==> src/rtl/multicycle_control_unit.sv <==
// rtl/multicycle_control_unit.sv - main control FSM and decoders for the multi-cycle RV32I datapath
//
// Sequences one instruction per 2-5 clocks (lw, sw, R-type, I-ALU, beq, jal) and drives every
// datapath select/enable. Optional feature macro: CTRL_BNE_EN (accept bne, funct3 001).
//
// Ports:
//   clk         system clock, all state on rising edge
//   reset       asynchronous active-high reset, state -> FETCH
//   instr       instruction register contents from the datapath
//   zero1       ALU zero flag, used only in the BEQ state
//   PCwrite     PC load enable (PCupdate | Branch & taken)
//   Adrsrc      memory address select (0 PC, 1 result)
//   Memwrite    data memory write enable
//   IRwrite     instruction/oldPC register load
//   ALUsrcA     ALU A select (00 PC, 01 oldPC, 10 reg A)
//   ALUsrcB     ALU B select (00 reg B, 01 immExt, 10 const 4)
//   Resultsrc   result select (00 ALUout, 01 mem data, 10 ALUresult)
//   immsrc      immediate format (00 I, 01 S, 10 B, 11 J)
//   Regwrite    register file write enable
//   ALUcontrol  ALU operation code
//   illegal     one-cycle pulse in DECODE for an unsupported opcode/funct3
//   state       current FSM state code (debug)
module multicycle_control_unit #(
    parameter int DBG_STATE_W = 4
) (
    input  logic                   clk,
    input  logic                   reset,
    input  logic [31:0]            instr,
    input  logic                   zero1,
    output logic                   PCwrite,
    output logic                   Adrsrc,
    output logic                   Memwrite,
    output logic                   IRwrite,
    output logic [1:0]             ALUsrcA,
    output logic [1:0]             ALUsrcB,
    output logic [1:0]             Resultsrc,
    output logic [1:0]             immsrc,
    output logic                   Regwrite,
    output logic [3:0]             ALUcontrol,
    output logic                   illegal,
    output logic [DBG_STATE_W-1:0] state
);

    typedef enum logic [3:0] {
        S_FETCH    = 4'd0,
        S_DECODE   = 4'd1,
        S_MEMADR   = 4'd2,
        S_MEMREAD  = 4'd3,
        S_MEMWB    = 4'd4,
        S_MEMWRITE = 4'd5,
        S_EXECR    = 4'd6,
        S_EXECI    = 4'd7,
        S_ALUWB    = 4'd8,
        S_BEQ      = 4'd9,
        S_JAL      = 4'd10
    } state_t;

    typedef struct packed {
        logic       adrsrc;
        logic       memwrite;
        logic       irwrite;
        logic [1:0] srca;
        logic [1:0] srcb;
        logic [1:0] resultsrc;
        logic       regwrite;
        logic [1:0] aluop;
        logic       branch;
        logic       pcupdate;
    } ctl_t;

    localparam logic [6:0] OP_LW  = 7'b0000011;
    localparam logic [6:0] OP_SW  = 7'b0100011;
    localparam logic [6:0] OP_R   = 7'b0110011;
    localparam logic [6:0] OP_I   = 7'b0010011;
    localparam logic [6:0] OP_B   = 7'b1100011;
    localparam logic [6:0] OP_JAL = 7'b1101111;

    localparam logic [3:0] ALU_ADD = 4'b0000;
    localparam logic [3:0] ALU_SUB = 4'b0001;
    localparam logic [3:0] ALU_AND = 4'b0010;
    localparam logic [3:0] ALU_OR  = 4'b0011;
    localparam logic [3:0] ALU_XOR = 4'b0100;
    localparam logic [3:0] ALU_SLT = 4'b0101;
    localparam logic [3:0] ALU_SLL = 4'b0110;
    localparam logic [3:0] ALU_SRL = 4'b0111;
    localparam logic [3:0] ALU_SRA = 4'b1000;

    state_t     cur;
    state_t     nxt;
    ctl_t       ctl;
    logic [6:0] op;
    logic [2:0] f3;
    logic       branch_ok;
    logic       bad_instr;
    logic       taken;
    logic       unused_instr;

    assign op = instr[6:0];
    assign f3 = instr[14:12];
    assign unused_instr = ^{instr[31], instr[29:15], instr[11:7]};

    // Moore select/enable values that belong to each state.
    function automatic ctl_t ctl_of(input state_t s);
        ctl_t c;
        c = '0;
        case (s)
            S_FETCH:    begin c.irwrite = 1'b1; c.srcb = 2'b10; c.resultsrc = 2'b10; c.pcupdate = 1'b1; end
            S_DECODE:   begin c.srca = 2'b01; c.srcb = 2'b01; end
            S_MEMADR:   begin c.srca = 2'b10; c.srcb = 2'b01; end
            S_MEMREAD:  begin c.adrsrc = 1'b1; end
            S_MEMWB:    begin c.resultsrc = 2'b01; c.regwrite = 1'b1; end
            S_MEMWRITE: begin c.adrsrc = 1'b1; c.memwrite = 1'b1; end
            S_EXECR:    begin c.srca = 2'b10; c.aluop = 2'b10; end
            S_EXECI:    begin c.srca = 2'b10; c.srcb = 2'b01; c.aluop = 2'b10; end
            S_ALUWB:    begin c.regwrite = 1'b1; end
            S_BEQ:      begin c.srca = 2'b10; c.aluop = 2'b01; c.branch = 1'b1; end
            S_JAL:      begin c.srca = 2'b01; c.srcb = 2'b10; c.pcupdate = 1'b1; end
            default:    c = '0;
        endcase
        return c;
    endfunction

`ifdef CTRL_BNE_EN
    assign branch_ok = (f3 == 3'b000) || (f3 == 3'b001);
    assign taken     = instr[12] ? ~zero1 : zero1;
`else
    assign branch_ok = (f3 == 3'b000);
    assign taken     = zero1;
`endif

    always_comb begin
        bad_instr = 1'b1;
        case (op)
            OP_LW, OP_SW, OP_R, OP_I, OP_JAL: bad_instr = 1'b0;
            OP_B:                             bad_instr = ~branch_ok;
            default:                          bad_instr = 1'b1;
        endcase
    end

    always_comb begin
        nxt = S_FETCH;
        case (cur)
            S_FETCH:  nxt = S_DECODE;
            S_DECODE: begin
                case (op)
                    OP_LW, OP_SW: nxt = S_MEMADR;
                    OP_R:         nxt = S_EXECR;
                    OP_I:         nxt = S_EXECI;
                    OP_B:         nxt = branch_ok ? S_BEQ : S_FETCH;
                    OP_JAL:       nxt = S_JAL;
                    default:      nxt = S_FETCH;
                endcase
            end
            // opcode bit 5 separates sw (0100011) from lw (0000011)
            S_MEMADR:   nxt = op[5] ? S_MEMWRITE : S_MEMREAD;
            S_MEMREAD:  nxt = S_MEMWB;
            S_EXECR:    nxt = S_ALUWB;
            S_EXECI:    nxt = S_ALUWB;
            S_JAL:      nxt = S_ALUWB;
            default:    nxt = S_FETCH;
        endcase
    end

    // Controls are registered alongside the state so they come straight from flops.
    always_ff @(posedge clk or posedge reset) begin
        if (reset) begin
            cur <= S_FETCH;
            ctl <= ctl_of(S_FETCH);
        end else begin
            cur <= nxt;
            ctl <= ctl_of(nxt);
        end
    end

    always_comb begin
        ALUcontrol = ALU_ADD;
        case (ctl.aluop)
            2'b01: ALUcontrol = ALU_SUB;
            2'b10: begin
                case (f3)
                    3'b000:  ALUcontrol = (op[5] & instr[30]) ? ALU_SUB : ALU_ADD;
                    3'b010:  ALUcontrol = ALU_SLT;
                    3'b100:  ALUcontrol = ALU_XOR;
                    3'b110:  ALUcontrol = ALU_OR;
                    3'b111:  ALUcontrol = ALU_AND;
                    3'b001:  ALUcontrol = ALU_SLL;
                    3'b101:  ALUcontrol = instr[30] ? ALU_SRA : ALU_SRL;
                    default: ALUcontrol = ALU_ADD;
                endcase
            end
            default: ALUcontrol = ALU_ADD;
        endcase
    end

    always_comb begin
        immsrc = 2'b00;
        case (op)
            OP_SW:   immsrc = 2'b01;
            OP_B:    immsrc = 2'b10;
            OP_JAL:  immsrc = 2'b11;
            default: immsrc = 2'b00;
        endcase
    end

    // Write enables are gated by reset itself so an abort takes effect in the same cycle.
    assign PCwrite   = ~reset & (ctl.pcupdate | (ctl.branch & taken));
    assign IRwrite   = ~reset & ctl.irwrite;
    assign Memwrite  = ~reset & ctl.memwrite;
    assign Regwrite  = ~reset & ctl.regwrite;
    assign Adrsrc    = ctl.adrsrc;
    assign ALUsrcA   = ctl.srca;
    assign ALUsrcB   = ctl.srcb;
    assign Resultsrc = ctl.resultsrc;
    assign illegal   = (cur == S_DECODE) & bad_instr;
    assign state     = DBG_STATE_W'(cur);

endmodule
==> config.mk <==
export PLATFORM = ihp-sg13g2
export DESIGN_NAME = multicycle_control_unit
export DESIGN_NICKNAME = d
export VERILOG_FILES = /design/src/rtl/multicycle_control_unit.sv
export SDC_FILE = /design/constraint.sdc
export NUM_CORES = 1
export LEC_CHECK = 0
export CAP_MARGIN = 20
export CORE_MARGIN = 20
export CORE_UTILIZATION = 30
export DETAILED_ROUTE_END_ITERATION = 8
export DONT_BUFFER_PORTS = 1
export PLACE_DENSITY_LB_ADDON = 0.05
export SLEW_MARGIN = 20
export SYNTH_ARGS = -nofsm -noshare
export SYNTH_HDL_FRONTEND = slang
export SYNTH_SLANG_ARGS = --single-unit
==> constraint.sdc <==
create_clock -name clk -period 1.15 [get_ports clk]
set_input_delay 0.115 -clock clk [delete_from_list [all_inputs] [get_ports clk]]
set_output_delay 0.115 -clock clk [all_outputs]
set_load 0.05 [all_outputs]
# Word-level counts from Yosys, hierarchy flattened
# Index checks and enable logic that the tools add are counted.
[totals]
register_bits = 18
inputBits = 35
output_inout_bits = 22
wordCells = 84
[classes]
eq_ne = 30
n_mux = 20
bitwise = 10
reduce_logical = 13
[op_table]
columns = ["cell", "count"]
rows = [
  ["case mux 4 bit (5 select lines)", 2],
  ["case mux 4 bit (7 select lines)", 1],
  ["== test 4 x 3 -> 1 bit, second input constant", 6],
  ["== test 4 x 2 -> 1 bit, second input constant", 4],
  ["== test 4 bit, second input constant", 4],
  ["case mux 2 bit (2 select lines)", 4],
  ["== test 7 x 6 -> 1 bit, second input constant", 2],
  ["== test 7 bit, second input constant", 2],
  ["== test 3 bit, second input constant", 4],
  ["OR reduction 2 bit", 6],
  ["== test 4 x 1 -> 1 bit, second input constant", 2],
  ["logical NOT 4 bit", 2],
  ["two-way mux 4 bit", 2],
  ["case mux 4 bit (2 select lines)", 1],
  ["AND 1 bit", 7],
  ["== test 7 x 2 -> 1 bit, second input constant", 1],
  ["== test 7 x 5 -> 1 bit, second input constant", 1],
  ["two-way mux 1 bit", 7],
  ["case mux 2 bit (3 select lines)", 1],
  ["OR reduction 3 bit", 2],
  ["OR reduction 5 bit", 1],
  ["OR reduction 4 bit", 1],
  ["== test 3 x 1 -> 1 bit, second input constant", 1],
  ["== test 3 x 2 -> 1 bit, second input constant", 1],
  ["7 further kinds", 8],
]

# Logic depth before layout (Yosys ltp)
[logic_depth]
ltp_word = 7
mapped_depth = 6
ltp_nobuf = 6

# Least setup slack after synthesis
# OpenSTA, ideal clock, no wires.
[synth_timing]
path_kind = "register to output"
start = "reg cur[1] (netlist: state[1])"
end = "out illegal"
arrival_ps = 1114
t_required_ps = 1035
slack_ps = -79
stages_incl_launch_ff = 4
path_buffers = 0
cell_sequence = "dfrbpq_1 -> nor3_2 -> nand2_1 -> nor3_1"
[synth_via]
elab_chain_len = 2
[synth_lines]
columns = ["item", "line", "rtl"]
rows = [
  ["from (decl)", "88", "state_t cur;"],
  ["from (signal assigned)", "170", "cur <= nxt;"],
  ["== test 4 x 1 -> 1 bit", "214", "assign illegal = (cur == S_DECODE) & bad_instr;"],
  ["AND 1 bit", "214", ""],
  ["to (decl)", "40", "output logic illegal,"],
]
# Every way passes these cells.

# Worst setup path in the final report
[layout_timing]
start = "reg cur[2] (netlist: state[2])"
end = "out illegal"
# Same word-level chain as after synthesis.

==> impl_metrics.json <==
{
  "status": "finished clean",
  "max_slew.worst_pin.slew_ps": 283.0,
  "wirelength_um": 3643,
  "yosysUniqueCellTypes": 25,
  "use_metal4": 0,
  "grt_max_degree": 9,
  "yosysMostFrequentCell": "dfrbpq_1",
  "endpoint_kind": "primary output",
  "finalSetupViolCount": 0,
  "die_area_mm2": 0.01284,
  "relSlewSlack": 0.8871,
  "portBuffers": 0,
  "first_global_vias": 797,
  "grt_pass1_wl_um": 5400,
  "cp_max_fo": 6,
  "wl_metal3_um": 1594,
  "cts_tree": "built",
  "yosys_most_used_dff": "dfrbpq_1",
  "h-tree-depth": 2,
  "synth_comb_area_leader": "simple AND/OR/NAND/NOR gates",
  "grt.overflow.total": 0,
  "p_leak_nw": 197.2,
  "wl_metal2_um": 2011,
  "synth-simple-area-share": 0.3386,
  "nNetsFinal": 172,
  "fin_cells": 138,
  "dp_slack_ps": 113.1,
  "metal3_usage": 0.06525,
  "syn_inst": 113,
  "io_pins": 57,
  "metal2_usage": 0.1055,
  "die_w_um": 113.3,
  "finalMaxSlewViolations": 0,
  "design.core.area_mm2": 0.004964,
  "vias": 823,
  "clock.fmax_mhz": 917.1,
  "finalHoldViolCount": 0,
  "drv_fanout": 0,
  "dp.cells": 128,
  "min_period_over_period": 0.9482,
  "synth_xor_area_frac": 0,
  "synth_common_cells": "dfrbpq_1 (15), a21oi_1 (10), inv_1 (9), nand2_1 (9), nor2_1 (9)",
  "drt-pass1-iter-count": 4,
  "worstPathArrival_ps": 980,
  "placementRows": 18,
  "syn_nets": 148,
  "drt_iter0_markers": 29,
  "ys_warn_count": 1,
  "grt_usage": 0.04141,
  "top_usage_layer": "Metal2",
  "synth_seq_cells": 15,
  "synth_mux_area_frac": 0.01125,
  "insertion_delay_ps": 180,
  "setup_slack_ps": 59.60,
  "cts.sinks": 15,
  "vias_per_cell": 5.964,
  "skew_ps": 6.149,
  "clockBufferDepth": 2,
  "synth_area_leaders": "dfrbpq_1 (46%), a21oi_1 (5.6%), nand2b_1 (4.5%)",
  "dp_hpwl_um": 2950,
  "power_per_cell_area_mw_per_mm2": 936.9,
  "cts_buffers": 5,
  "drc": 0,
  "drive_above_1_share": 0.1232,
  "antenna_found_initial": 0,
  "avgSynthCellArea_um2": 14.27,
  "postRouteAntennaNets": 0,
  "globalplace.congestion": 0.4814,
  "cp_data_required_time_ps": 1030,
  "cp-start-kind": "flip-flop",
  "root_buffer": "buf_4",
  "synth_compound_area_frac": 0.1215,
  "maxCapViolCount": 0,
  "wl_per_cell_um": 26.40,
  "die_h_um": 113.3,
  "ys_seq_area_frac": 0.4556,
  "timing.hold.ws_ps": 15.53,
  "critical_path_class": "reg2out",
  "path_clk_slew_ps": 40,
  "min_period_ps": 1090,
  "yosys.area.top_type": "dfrbpq_1",
  "area_growth_pct": 15.19,
  "syn_area_mm2": 0.001613,
  "ir_drop_v": 0.003639,
  "start_util": 0.3249,
  "yosysTopAreaCellShare": 0.4556,
  "nFillCells": 348,
  "wl_metal4_um": 37,
  "taps": 0,
  "antennaDiodeCount": 0,
  "hold_class": "in2reg"
}
[cell type report]
cell class,instances,area (µm²),area share
flip-flops and latches,15,738.5,0.3975
multi-input cells,81,771.1,0.4150
clock inverters,1,5.443,0.002930
repair buffers,24,196.0,0.1055
inverters,10,59.88,0.03223
clock buffers,7,87.09,0.04687
[power breakdown]
part,total (mW),switching [mW],internal [mW]
sequential,0.953,0.111,0.842
combinational,0.475,0.311,0.164
clock,0.313,0.131,0.181
[metal layers]
metal | share of wire | vias to the layer above
Metal5 | 0 | -
Metal4 | 0.010 | 0
Metal3 | 0.44 | 14
Metal2 | 0.55 | 369
Metal1 | - | 440
[logic make-up after synthesis]
| logic type | Yosys count |
|---|---|
| and+or+nand+nor | 60 |
| AOI/OAI and AO/OA | 20 |
| buffers and inverters | 17 |
| DFF | 15 |
| muxes | 1 |
[through the flow]
stage          TNS, ps  power, mW  instance area, µm²    util
2_1_floorplan        0      1.339                1622       -
3_3_place_gp         0      1.436                1744  0.3512
3_5_place_dp         0      1.439                1744  0.3512
4_1_cts              0      1.749                1840  0.3706
5_1_grt         -1.277      1.816                1858  0.3743
6_report             0      1.741                1858  0.3743
[registers in the layout, indices dropped and copies added, names as in the netlist]
signal     count
ALUsrcA        2
Resultsrc      2
state          4
Adrsrc         1
ALUsrcB        2
ctl            4
[critical path: stages, from the launching register on]
cell and delay [ps]:
dfrbpq_1 220, nor3_2 130, buf_2 120, nand2_2 80
nor3_2 130, buf_8 120
[path summary, 6_finish.rpt]
path	cells past startpoint	slack [ps]	from	endpoint
worst min register to register	2	350	state[0]	Resultsrc[0]
worst max-delay path	5	60	state[2]	illegal
max in group asynchronous	2	720	reset	ALUsrcA[1]
min in group asynchronous	1	220	reset	ctl[12]
worst min-delay path	1	20	instr[5]	ctl[12]
worst max register to register	4	120	state[0]	ALUsrcB[0]
[layout by cell type, fill, tap and decap left out]
cell type,Yosys,final
mux2_1,1,1
inv_1,9,10
nor4_1,4,4
a221oi_1,1,1
nor2_2,1,1
and2_1,4,4
buf_4,1,5
buf_2,0,3
nand2_1,9,8
a22oi_1,1,1
or2_1,1,1
nand3_1,2,2
nand4_1,3,3
buf_8,0,1
nand3b_1,3,3
a21oi_1,10,10
buf_1,6,22
nor2_1,9,9
nand2_2,0,1
dfrbpq_2,0,2
and2_2,1,1
nand2b_1,8,8
nor3_2,1,2
dfrbpq_1,15,13
a21o_1,2,2
nor3_1,7,6
nor2b_1,7,7
inv_4,1,1
o21ai_1,6,6
[timing repair]
action	4_1_cts	5_1_grt
gates cloned	0	0
setup endpoints to repair	1	1
setup buffers	0	2
hold buffers	0	0
gates resized for setup	2	1
pin swaps	1	1
(Power assumes the default switching activity.)
